===== src/rtl/acq_pkg.sv =====
// acq_pkg: shared types and constants for the acquisition scan sequencer.
// Command word layout, status bit indices and the scan FSM state encoding.
package acq_pkg;

  localparam int NUM_CH   = 8;
  localparam int CH_W     = $clog2(NUM_CH);
  localparam int PERIOD_W = 16;
  localparam int TMO_W    = 8;

  localparam int CMD_START_BIT = 31;
  localparam int CMD_CH_LSB    = 8;
  localparam int CMD_OP_LSB    = 0;

  localparam int DONE = 0;
  localparam int ERR  = 1;
  localparam int BUSY = 2;

  // A programmed timeout of 0 selects the full 2**TMO_W window
  localparam logic [TMO_W:0] TMO_FULL = {1'b1, {TMO_W{1'b0}}};

  typedef enum logic [2:0] {
    S_IDLE,
    S_ISSUE,
    S_WAIT,
    S_CAPTURE,
    S_NEXT
  } acq_state_e;

  function automatic logic [31:0] mk_cmd(
    input logic            start,
    input logic [CH_W-1:0] ch,
    input logic [3:0]      op
  );
    logic [31:0] c;
    c = '0;
    c[CMD_START_BIT]         = start;
    c[CMD_CH_LSB +: CH_W]    = ch;
    c[CMD_OP_LSB +: 4]       = op;
    return c;
  endfunction

endpackage


===== src/rtl/acq_next_chan.sv =====
// acq_next_chan: priority finder for the next enabled channel.
// i_first searches from bit 0 inclusive; otherwise strictly above i_cur.
module acq_next_chan
  import acq_pkg::*;
(
  input  logic [NUM_CH-1:0] i_mask,
  input  logic [CH_W-1:0]   i_cur,
  input  logic              i_first,
  output logic [CH_W-1:0]   o_chan,
  output logic              o_found
);

  always_comb begin
    o_chan  = '0;
    o_found = 1'b0;
    // Descending walk so the lowest qualifying bit is the last to win
    for (int i = NUM_CH - 1; i >= 0; i--) begin
      if (i_mask[i] && (i_first || (i > int'(i_cur)))) begin
        o_chan  = CH_W'(i);
        o_found = 1'b1;
      end
    end
  end

endmodule


===== src/rtl/acq_scan_sequencer.sv =====
// acq_scan_sequencer: periodic masked channel scanner that issues core
// commands, waits for done/timeout and writes results downstream.
module acq_scan_sequencer
  import acq_pkg::*;
(
  input  logic                PCLK,
  input  logic                PRESET,
  input  logic                cfg_en,
  input  logic [NUM_CH-1:0]   cfg_mask,
  input  logic [3:0]          cfg_op,
  input  logic [PERIOD_W-1:0] cfg_period,
  input  logic [TMO_W-1:0]    cfg_timeout,
  output logic [31:0]         core_cmd,
  input  logic [2:0]          core_status,
  input  logic [31:0]         core_result,
  output logic                res_valid,
  output logic [CH_W-1:0]     res_chan,
  output logic [31:0]         res_data,
  output logic                res_err,
  output logic                scan_done,
  output logic                overrun,
  output logic                busy
);

  acq_state_e          r_state;
  logic [NUM_CH-1:0]   r_mask;
  logic [3:0]          r_op;
  logic [CH_W-1:0]     r_chan;
  logic [CH_W-1:0]     r_nxt;
  logic                r_last;
  logic [PERIOD_W-1:0] r_period;
  logic [TMO_W:0]      r_tmo;
  logic                r_en_d;
  logic [31:0]         r_cmd;
  logic                r_res_valid;
  logic [CH_W-1:0]     r_res_chan;
  logic [31:0]         r_res_data;
  logic                r_res_err;
  logic                r_scan_done;
  logic                r_overrun;
  logic                r_busy;

  logic                w_idle;
  logic                w_start_ok;
  logic                w_en_rise;
  logic                w_done;
  logic                w_err;
  logic                w_tmo_hit;
  logic                w_stop;
  logic                w_found;
  logic                w_unused;
  logic [CH_W-1:0]     w_next;
  logic [NUM_CH-1:0]   w_src_mask;
  logic [TMO_W:0]      w_tmo_eff;
  logic [PERIOD_W-1:0] w_period_ld;

  assign w_idle     = (r_state == S_IDLE);
  assign w_done     = core_status[DONE];
  assign w_err      = core_status[ERR];
  assign w_unused   = core_status[BUSY];
  assign w_en_rise  = cfg_en && !r_en_d;
  assign w_tmo_hit  = (r_tmo == (TMO_W+1)'(1));
  assign w_src_mask = w_idle ? cfg_mask : r_mask;

  assign w_start_ok = cfg_en && (cfg_mask != '0)
                   && (r_period == '0);

  assign w_tmo_eff = (cfg_timeout == '0)
                   ? TMO_FULL
                   : {1'b0, cfg_timeout};

  assign w_period_ld = (cfg_period == '0)
                     ? '0
                     : cfg_period - 1'b1;

  // cfg_en is sampled in CAPTURE so scan_done can be registered into NEXT
  assign w_stop = !w_found || !cfg_en;

  acq_next_chan u_next (
    .i_mask  (w_src_mask),
    .i_cur   (r_chan),
    .i_first (w_idle),
    .o_chan  (w_next),
    .o_found (w_found)
  );

  always_ff @(posedge PCLK) begin
    if (PRESET) begin
      r_state     <= S_IDLE;
      r_mask      <= '0;
      r_op        <= '0;
      r_chan      <= '0;
      r_nxt       <= '0;
      r_last      <= 1'b0;
      r_period    <= '0;
      r_tmo       <= '0;
      r_en_d      <= 1'b0;
      r_cmd       <= '0;
      r_res_valid <= 1'b0;
      r_res_chan  <= '0;
      r_res_data  <= '0;
      r_res_err   <= 1'b0;
      r_scan_done <= 1'b0;
      r_overrun   <= 1'b0;
      r_busy      <= 1'b0;
    end else begin
      r_en_d      <= cfg_en;
      r_res_valid <= 1'b0;
      r_scan_done <= 1'b0;

      if (r_period != '0) begin
        r_period <= r_period - 1'b1;
      end

      if (w_en_rise) begin
        r_overrun <= 1'b0;
      end else if ((r_period == PERIOD_W'(1)) && !w_idle) begin
        r_overrun <= 1'b1;
      end

      unique case (r_state)
        S_IDLE: begin
          if (w_start_ok) begin
            r_period <= w_period_ld;
            r_mask   <= cfg_mask;
            r_op     <= cfg_op;
            r_chan   <= w_next;
            r_cmd    <= mk_cmd(1'b1, w_next, cfg_op);
            r_busy   <= 1'b1;
            r_state  <= S_ISSUE;
          end
        end
        S_ISSUE: begin
          r_cmd   <= mk_cmd(1'b0, r_chan, r_op);
          r_tmo   <= w_tmo_eff;
          r_state <= S_WAIT;
        end
        S_WAIT: begin
          if (w_done || w_tmo_hit) begin
            r_res_valid <= 1'b1;
            r_res_chan  <= r_chan;
            r_res_data  <= w_done ? core_result : '0;
            r_res_err   <= w_done ? w_err : 1'b1;
            r_state     <= S_CAPTURE;
          end else begin
            r_tmo <= r_tmo - 1'b1;
          end
        end
        S_CAPTURE: begin
          r_nxt       <= w_next;
          r_last      <= w_stop;
          r_scan_done <= w_stop;
          r_state     <= S_NEXT;
        end
        S_NEXT: begin
          if (r_last) begin
            r_busy  <= 1'b0;
            r_state <= S_IDLE;
          end else begin
            r_chan  <= r_nxt;
            r_cmd   <= mk_cmd(1'b1, r_nxt, r_op);
            r_state <= S_ISSUE;
          end
        end
        default: begin
          r_state <= S_IDLE;
        end
      endcase
    end
  end

  assign core_cmd  = r_cmd;
  assign res_valid = r_res_valid;
  assign res_chan  = r_res_chan;
  assign res_data  = r_res_data;
  assign res_err   = r_res_err;
  assign scan_done = r_scan_done;
  assign overrun   = r_overrun;
  assign busy      = r_busy;

endmodule


===== config.mk =====
export PLATFORM = asap7
export DESIGN_NAME = acq_scan_sequencer
export DESIGN_NICKNAME = d
export VERILOG_FILES = /design/src/rtl/acq_pkg.sv /design/src/rtl/acq_next_chan.sv /design/src/rtl/acq_scan_sequencer.sv
export SDC_FILE = /design/constraint.sdc
export NUM_CORES = 1
export LEC_CHECK = 0
export BUFFER_PORTS_ARGS = -buffer_cell BUFx2_ASAP7_75t_R
export CORE_ASPECT_RATIO = 0.5
export CORE_MARGIN = 0.75
export CORE_UTILIZATION = 55
export CORNER = TC
export CTS_BUF_LIST = BUFx4_ASAP7_75t_R
export CTS_CLUSTER_SIZE = 40
export DETAILED_ROUTE_END_ITERATION = 7
export PLACE_DENSITY = 0.83
export SETUP_SLACK_MARGIN = 50.0
export SLEW_MARGIN = 20
export SYNTH_ARGS = -nofsm -noshare
export SYNTH_HDL_FRONTEND = slang
export SYNTH_SLANG_ARGS = --single-unit

===== constraint.sdc =====
# times in ps, capacitances in fF
create_clock -name PCLK -period 770 [get_ports PCLK]
set_input_delay 115.5 -clock PCLK [delete_from_list [all_inputs] [get_ports PCLK]]
set_output_delay 115.5 -clock PCLK [all_outputs]
set_load 2 [all_outputs]

==> impl_metrics.tcl, run 1 <==
set metrics [dict create \
    yosys.area.top_type_share_pct 37.04 \
    p_leak_nw 74.65 \
    register_area_um2 27.70 \
    syn_inst 608 \
    syn2layout_area_growth_pct 11.50 \
    ioPinCount 146 \
    slew_violations 0 \
    grt_pass1_wl_um 2272 \
    drc 0 \
    layout_common_cells "BUFx2, DFFHQNx1, INVx1" \
    hp-start "r_nxt[1]$_SDFFE_PP0P_" \
    layout-drive-gt1-share_pct 36.63 \
    hold_class "flip-flop to flip-flop" \
    fill_cells 693 \
    path_buf_inv 1 \
    synth_area_um2 74.80 \
    synth-xor-area-share_pct 3.645 \
    synth.ff_latch_count 95 \
    clkTransAtPathRegs_ps 27 \
    grt_max_degree 66 \
    ys_seq_area_share_pct 37.04 \
    cts_tree "built" \
    timing.final.crit_period_ps 419.5 \
    dr.first_iter.drc_count 159 \
    gp_congestion 0.5733 \
    vias_per_cell 7.142 \
    clockBufferDepth 2 \
    path_class "flip-flop to flip-flop" \
    wire_per_inst_um 1.784 \
    cp_slowest_cell "NAND2x1" \
    status "finished clean" \
    cp_max_fo 46 \
    startpoint "r_state[0]$_SDFFE_PP0P_" \
    multi_input_area_um2 38.88 \
    post-synth-top-area-cell "DFFHQNx1" \
    initial_utilization_pct 56.07 \
    hold_violations 0 \
    worst_pin_slew_ps 219.2 \
    cp_common_cell "NAND2x1" \
    synthAdderAreaFrac_pct 0 \
    start_kind "flip-flop" \
    postCtsHoldBufs 0 \
    final_util_pct 62.51 \
    finalSetupTns_ps 0 \
    io_buffer_count 120 \
    cap_violations 0 \
    vdd_drop_max_v 0.002378 \
    cts_buffers 9 \
    ys_warn_count 1 \
    vias 5478 \
    die_y_um 9.746 \
    die_area_um2 175.3 \
    fmax_ghz 2.384 \
    min_path_cells 1 \
    cts_resized 0 \
    mostFrequentLayoutCell "BUFx2" \
    crit_family "simple AND/OR/NAND/NOR gates" \
    power.density_nw_per_um2 7797 \
    h-tree-depth 3 \
    synth-compound-area-share_pct 26.82 \
    end_kind "flip-flop" \
    rr_worst_depth 6 \
    fin_crit_sh_pct 54.48 \
    arrival_ps 474 \
    r2r-start "r_state[0]$_SDFFE_PP0P_" \
    die_x_um 17.99 \
    num_antenna_cells 0 \
    cpPeakStageDelay_ps 120 \
    path_depth 6 \
    path_cells "NAND2x1 -> NOR2x1 -> BUFx3 -> NAND2x1 -> AO32x1 -> AND2x2" \
    synth_area_leaders "DFFHQNx1, BUFx2, AND2x2" \
    core_region_area_um2 133.4 \
    synth_comb_area_leader "compound AO/OA/AOI/OAI gates" \
    grt_setup_unrepaired "no" \
    grt_usage_pct 9.532 \
    antenna_left 0 \
    rows 30 \
    finalSetupViolations 0 \
    clk_latency_ps 66 \
    avgSynthCellArea_um2 0.1230 \
    slew_headroom_pct 31.49 \
    drt_first_pass_iters 4 \
    yosys.area_share.simple_pct 21.52 \
    nNetsFinal 776 \
    grt-ovfl-total 0 \
    worstPathRequired_ps 825 \
    cts_setup_buffers 0 \
    dpl.hpwl_um 994.8 \
    cts_sinks 95 \
    grt_pass1_vias 5288 \
    skew_ps 5.054 \
    root_buffer "BUFx4" \
    finalWirelength_um 1368 \
    synth_cell_type_count 36 \
]
## cell families (layout without fill, tap and decap cells)
| group | count (synthesis) | count (layout) |
|---|---|---|
| compound gates | 176 | 176 |
| simple gates | 175 | 175 |
| buf+inv | 144 | 220 |
| flops | 95 | 95 |
| xor+xnor | 17 | 17 |
| other cells | 1 | 24 |
## worst register-to-register path, stage delays in order (launching register included)
cell	delay [ps]
DFFHQNx1	81
NAND2x1	44
NOR2x1	17
BUFx3	49
NAND2x1	129
AO32x1	68
AND2x2	22
## cell usage after synthesis, drive strengths merged
master and instances:
OA21 17, DFFHQN 95, OAI22 9, NAND2 41, NAND3 2, OR3 19, AND3 17, AND5 4
OAI21 8, AO32 33, NOR2 16, AND4 9, TIELO 1, OR2 7, XNOR2 7, AO21 43
AO22 2, AOI21 22, OR4 9, OA22 2, XOR2 10, AOI22 1, OA211 26, BUF 61
NOR3 1, OR5 2, AOI211 1, AOI221 3, AND2 48, AO221 8, INV 83, OA31 1
## where the power goes
part           internal (W)  switching [W]
clock             0.0000258      0.0000523
combinational      0.000158       0.000169
sequential         0.000213      0.0000324
total              0.000396       0.000254
## layer usage
metal  part of all wire, %  up-vias  routed length [um]  track usage (%)
M1                       -     2245                   -                -
M2                      39     2839                 531            21.95
M3                      45      337                 615            18.33
M4                      13       57                 184            3.773
M5                     2.7        0                  37            2.350
M6                       0        0                   0                0
M7                       0        -                   0                0
## final cells by class
type	instances	area share [%]
Tie cell	24	1.259
Clock inverter	7	0.7343
Timing Repair Buffer	121	10.59
Multi-Input combinational cell	368	46.63
Inverter	83	4.371
Tap cell	60	2.098
Sequential cell	95	33.22
Clock buffer	9	1.101
## through the flow
| stage | std cells | worst slack, ps | cell area [um^2] | total power, W | hold WS [ps] |
|---|---|---|---|---|---|
| 3_3_place_gp | 751 | 335.1 | 81.87 | 0.0005737 | 55.52 |
| 2_1_floorplan | 631 | 407.5 | 75.80 | 0.0005411 | 53.57 |
| 5_1_grt | 767 | 332.9 | 83.40 | 0.0006753 | 61.02 |
| 4_1_cts | 767 | 355.6 | 83.40 | 0.0006516 | 57.27 |
| 6_report | 767 | 350.5 | 83.40 | 0.0006502 | 57.49 |
| 3_5_place_dp | 751 | 335.3 | 81.87 | 0.0005776 | 57.78 |
## sequential cells by signal, indices dropped and copies added, names as in the netlist
register,count
res_data,32
r_period,16
r_tmo,9
core_cmd,8
r_mask,7
r_op,4
r_chan,3
r_nxt,3
r_state,3
res_chan,3
busy,1
overrun,1
r_en_d,1
r_last,1
res_err,1
res_valid,1
scan_done,1
## worst paths after layout
path | end | slack (ps)
worst max-delay path | res_data[3]$_SDFFE_PP0P_ | 350
worst min-delay path | r_nxt[1]$_SDFFE_PP0P_ | 57
worst max register to register | res_data[3]$_SDFFE_PP0P_ | 350
worst min register to register | r_nxt[1]$_SDFFE_PP0P_ | 57
No activity file was read; power rests on OpenSTA's default activity.
==> inputs of run 2 (changes only) <==
- ABC_AREA: default -> 1
- CORE_UTILIZATION: 55 -> 51
- PLACE_DENSITY: 0.83 -> 0.8
- clock period: 770 -> 360 ps (I/O delays scaled with it)
==> impl_metrics.tcl, run 2 <==
set metrics [dict create \
    root_buffer "BUFx4" \
    cpPeakStageDelay_ps 68 \
    p_comb_share_pct 51.0 \
    dr.first_iter.drc_count 97 \
    p_int_w 0.0007966 \
    dpl_worst_slack_ps 43.24 \
    ys.flop_type "DFFHQNx1" \
    min_to "overrun$_SDFFE_PP0P_" \
    cts_buffers 9 \
    r2r-end "res_data[25]$_SDFFE_PP0P_" \
    start_kind "flip-flop" \
    cts_sinks 95 \
    layout_common_cells "INVx1, BUFx2, DFFHQNx1" \
    drt_first_pass_iters 4 \
    cp_max_fo 29 \
    use_m4_pct 2.890 \
    synth_top_cells_by_count "INVx1, DFFHQNx1, NAND2x1" \
    avgSynthCellArea_um2 0.1207 \
    busiest_layer "M2" \
    switching_power_w 0.0005753 \
    core_region_area_um2 153.0 \
    layout-drive-gt1-share_pct 33.96 \
    finalSetupTns_ps 0 \
    r2r-start "r_state[1]$_SDFFE_PP0P_" \
    dpl.hpwl_um 1089 \
    synth_area_leaders "DFFHQNx1, NAND2x1, AOI21x1" \
    cp_slowest_cell "DFFHQNx1" \
    worstPathRequired_ps 416 \
    clkPwrFrac_pct 13.2 \
    power_w 0.001372 \
    vdd_drop_max_v 0.003717 \
    dp.cells 836 \
    grt_setup_unrepaired "no" \
    synth_area_um2 80.48 \
    synth_cell_type_count 35 \
    gp_congestion 0.5467 \
    slew_headroom_pct 55.25 \
    use_m2_pct 19.58 \
    wire_per_inst_um 1.622 \
    largest_reg_flops 32 \
    finalWirelength_um 1393 \
    fmax_ghz 3.277 \
    die_y_um 10.38 \
    vias_per_cell 6.440 \
    h-tree-depth 3 \
    vias 5532 \
    setup_ws_ps 54.80 \
    synthArstFlopShare_pct 0 \
    antenna_left 0 \
    die_area_um2 200.0 \
    die_x_um 19.27 \
    wl_m4_um 160 \
    syn_inst 667 \
    ys_seq_area_share_pct 34.42 \
    p_sw_share_pct 41.93 \
    r2r_slack_ps 55 \
    arrival_ps 361 \
    timing.final.crit_period_ps 305.2 \
    grt_pass1_vias 5377 \
    yosys.area.top_type_share_pct 34.42 \
    drc 0 \
    grt_usage_pct 8.554 \
    mostFrequentLayoutCell "INVx1" \
    finalSetupViolations 0 \
    final_cells 859 \
    post-synth-top-area-cell "DFFHQNx1" \
    fin_crit_sh_pct 84.78 \
    synth.most_common_cell "INVx1" \
    status "finished clean" \
    clk_latency_ps 67 \
    path_class "flip-flop to flip-flop" \
    ys_warn_count 1 \
    syn2layout_area_growth_pct 14.85 \
    skew_ps 5.748 \
    worst_pin_slew_ps 143.2 \
    p_seq_share_pct 35.8 \
    end_kind "flip-flop" \
    io_buffer_count 120 \
    synth.ff_latch_count 95 \
    cap_violations 0 \
    hold_violations 0 \
    wl_m3_um 638 \
    grt_pass1_wl_um 2280 \
    cts_tree "built" \
    path_cells "INVx1 -> AND3x1 -> NAND2x1 -> BUFx6f -> OAI22x1 -> AND2x2" \
    rr_worst_depth 6 \
    ioPinCount 146 \
    hp-start "cfg_en" \
    power.density_nw_per_um2 14840 \
    num_antenna_cells 0 \
    clkTransAtPathRegs_ps 31 \
    grt_max_degree 41 \
    hold_class "input port to flip-flop" \
    initial_utilization_pct 52.59 \
    grt-ovfl-total 0 \
    final_util_pct 60.40 \
    p_leak_nw 81.65 \
    nNetsFinal 864 \
    rows 32 \
    clockBufferDepth 2 \
    min_path_cells 2 \
    wl_m2_um 546 \
    grt_util_m3_pct 16.77 \
    slew_violations 0 \
]
[run 2: cell types whose count changed after synthesis, sizes merged, moves of 19 or more]
cell,before,now
INV,83,134
AO32,33,0
NAND2,41,72
AOI21,22,51
OAI22,9,38
AO21,43,24
NOR2,16,35
[run 2: worst max-delay path by stage]
stage	startpoint	to	slack, ps	cells past startpoint
floorplan	r_period[10]$_SDFF_PP0_	r_period[4]$_SDFF_PP0_	68	9
global placement	r_period[0]$_SDFF_PP0_	r_chan[1]$_SDFFE_PP0P_	47	9
detailed placement	r_period[0]$_SDFF_PP0_	r_chan[0]$_SDFFE_PP0P_	43	9
CTS	r_state[2]$_SDFFE_PP0P_	r_chan[2]$_SDFFE_PP0P_	54	9
global route	r_state[1]$_SDFFE_PP0P_	res_chan[2]$_SDFFE_PP0P_	51	6
finish	r_state[1]$_SDFFE_PP0P_	res_data[25]$_SDFFE_PP0P_	55	6
[run 2: repair_timing]
item	in CTS	in global routing
setup buffers	1	6
setup endpoints to repair	11	24
hold buffers	0	0
pin swaps	1	1
gates resized for setup	0	7
[run 2: routing by layer]
layer / up-vias / share of wire, %
M7: - / 0
M6: 0 / 0
M5: 0 / 3.4
M4: 69 / 11
M3: 293 / 46
M2: 2855 / 39
M1: 2315 / -
[run 2: cells by family after synthesis]
| kind of cell | count (synthesis) | share of synthesized area, % |
|---|---|---|
| compound gates | 167 | 24.42 |
| other cells | 1 | 0.05435 |
| xor+xnor | 23 | 4.583 |
| simple gates | 198 | 24.55 |
| flops | 95 | 34.42 |
| buf+inv | 183 | 11.97 |
[run 2: stage by stage]
step	instance area, um^2	hold slack (ps)
2_1_floorplan	81.49	54.65
3_3_place_gp	89.52	56.97
3_5_place_dp	89.52	56.06
4_1_cts	91.74	5.972
5_1_grt	92.44	3.518
6_report	92.44	6.030
[run 2: cell type report]
type / instances / area (um^2)
multi-input cells: 388 / 43.16
flip-flops and latches: 95 / 27.72
clock inverters: 7 / 1.210
well taps: 64 / 1.866
fillers: 778 / 60.59
tie cells: 24 / 1.050
inverters: 134 / 5.963
repair buffers: 138 / 10.56
clock buffers: 9 / 0.9185
[run 2: power groups by stage]
stage	Sequential, W	Combinational (W)	Clock [W]
floorplan	0.000499	0.000601	0
global placement	0.000507	0.000670	0
detailed placement	0.000508	0.000677	0
CTS	0.000493	0.000682	0.000184
global route	0.000496	0.000735	0.000192
finish	0.000492	0.000700	0.000180
[run 2: critical path, delay by kind of cell, from the launching register on]
family | cells | cell delay [ps]
buf+inv | 2 | 63
flops | 1 | 68
simple gates | 3 | 112
compound gates | 1 | 29
==> inputs of run 3 (changes only) <==
- CORE_UTILIZATION: 51 -> 55
- PLACE_DENSITY: 0.8 -> 0.82
- clock period: 360 -> 295 ps (I/O delays scaled with it)
==> impl_metrics.tcl, run 3 (synthesis results as in run 2) <==
set metrics [dict create \
    status "finished clean" \
    die_y_um 10.05 \
    cp_slowest_cell "DFFHQNx1" \
    cpPeakStageDelay_ps 64 \
    arrival_ps 331 \
    ioPinCount 146 \
    initial_utilization_pct 56.35 \
    grt_usage_pct 10.01 \
    cp_max_fo 5 \
    p_leak_nw 102.0 \
    dp.cells 854 \
    min_to "res_data[29]$_SDFFE_PP0P_" \
    start_kind "flip-flop" \
    final_util_pct 72.03 \
    clk_latency_ps 67 \
    timing.final.crit_period_ps 279.1 \
    syn2layout_area_growth_pct 27.82 \
    r2r_slack_ps 16 \
    wire_per_inst_um 1.668 \
    die_x_um 18.61 \
    core_region_area_um2 142.8 \
    drc 0 \
    slew_violations 0 \
    vias_per_cell 6.240 \
    finalWirelength_um 1555 \
    grt_pass1_wl_um 2461 \
    cap_violations 0 \
    num_antenna_cells 0 \
    grt_pass1_vias 5608 \
    nNetsFinal 939 \
    hold_class "input port to flip-flop" \
    largest_reg_flops 32 \
    cp_common_cell "BUFx3" \
    io_buffer_count 120 \
    cts_buffers 9 \
    antenna_left 0 \
    final_cells 932 \
    power.density_nw_per_um2 18900 \
    hold_violations 0 \
    finalSetupViolations 0 \
    grt-ovfl-total 0 \
    layout-drive-gt1-share_pct 44.48 \
    vdd_drop_max_v 0.005588 \
    layout_common_cells "INVx1, BUFx2, DFFHQNx1" \
    clockBufferDepth 2 \
    min_path_cells 4 \
    finalSetupTns_ps 0 \
    r2r-start "r_state[2]$_SDFFE_PP0P_" \
    rr_worst_depth 9 \
    end_kind "flip-flop" \
    dpl.hpwl_um 1114 \
    fmax_ghz 3.583 \
    rows 31 \
    path_cells "BUFx3 -> BUFx3 -> INVx2 -> AND3x2 -> NAND2x2 -> OA21x2 -> AO21x2 -> AO21x1 -> AOI21x1" \
    grt_setup_unrepaired "yes" \
    path_class "flip-flop to flip-flop" \
    die_area_um2 187.1 \
    grt_max_degree 40 \
    slew_headroom_pct 53.61 \
    root_buffer "BUFx4" \
    fin_crit_sh_pct 94.60 \
    worstPathRequired_ps 347 \
    h-tree-depth 3 \
    cts_sinks 95 \
    cts_tree "built" \
    dr.first_iter.drc_count 102 \
    r2r-end "core_cmd[10]$_SDFFE_PP0P_" \
    gp_congestion 0.5491 \
    vias 5816 \
    drt_first_pass_iters 4 \
    worst_pin_slew_ps 148.5 \
    skew_ps 5.656 \
    hp-start "core_result[29]" \
    clkTransAtPathRegs_ps 35 \
]
==> run 3: through the flow <==
step	power (W)	cell area [um^2]	hold WS (ps)	worst slack [ps]
final	0.001944	102.9	5.971	15.92
after global routing	0.002011	102.9	4.681	8.339
after CTS	0.001869	100.5	0.4039	18.90
after detailed placement	0.001520	92.32	56.68	-0.08671
after global placement	0.001511	92.32	56.65	3.896
after floorplan	0.001392	83.08	48.60	5.054
==> run 3: what timing repair did <==
action                                  in CTS  in global routing
pin swaps                                   54                 30
setup buffers                               38                 13
cloned                                       7                  0
endpoints found under the setup margin      90                 91
hold endpoints to repair                     3                  1
hold buffers                                 3                  1
resized for setup                           50                 28
==> run 3: worst max-delay path by stage <==
| stage | slack (ps) | start | end |
|---|---|---|---|
| finish | 16 | r_state[2]$_SDFFE_PP0P_ | core_cmd[10]$_SDFFE_PP0P_ |
| global route | 8 | r_period[0]$_SDFF_PP0_ | r_period[12]$_SDFF_PP0_ |
| floorplan | 5 | r_period[0]$_SDFF_PP0_ | r_period[4]$_SDFF_PP0_ |
| global placement | 4 | r_tmo[0]$_SDFFE_PP0P_ | r_tmo[8]$_SDFFE_PP0P_ |
| detailed placement | -0.09 | r_period[0]$_SDFF_PP0_ | core_cmd[10]$_SDFFE_PP0P_ |
| CTS | 19 | r_state[1]$_SDFFE_PP0P_ | core_cmd[8]$_SDFFE_PP0P_ |
==> run 3: cell type report <==
cell class / instances / area, um^2
tie: 24 / 1.050
sequential: 95 / 27.72
inverter: 134 / 6.255
multi-input combinational: 389 / 45.45
clock buffer: 9 / 0.9185
timing repair buffer: 212 / 18.60
clock inverter: 7 / 1.079
tap: 62 / 1.808
fill: 683 / 39.95
==> run 3: report_power, final <==
part           switching [W]  internal, W  total, W
logic               0.000586     0.000557   0.00114
clock network       0.000142    0.0000693  0.000211
registers          0.0000581     0.000531  0.000589
==> run 3: critical path, delay by kind of cell, from the launching register on <==
kind / cells / cell delay (ps)
AO/OA/AOI/OAI: 4 / 94
buffers and inverters: 3 / 55
flip-flops: 1 / 64
AND/OR/NAND/NOR: 2 / 51
==> run 3: routing by layer <==
layer / routed length (um) / vias to the layer above / track usage (%)
M7: 0 / - / 0
M6: 0 / 0 / 0
M5: 48 / 0 / 2.067
M4: 161 / 62 / 3.060
M3: 729 / 302 / 20.12
M2: 616 / 2986 / 23.29
M1: - / 2466 / -
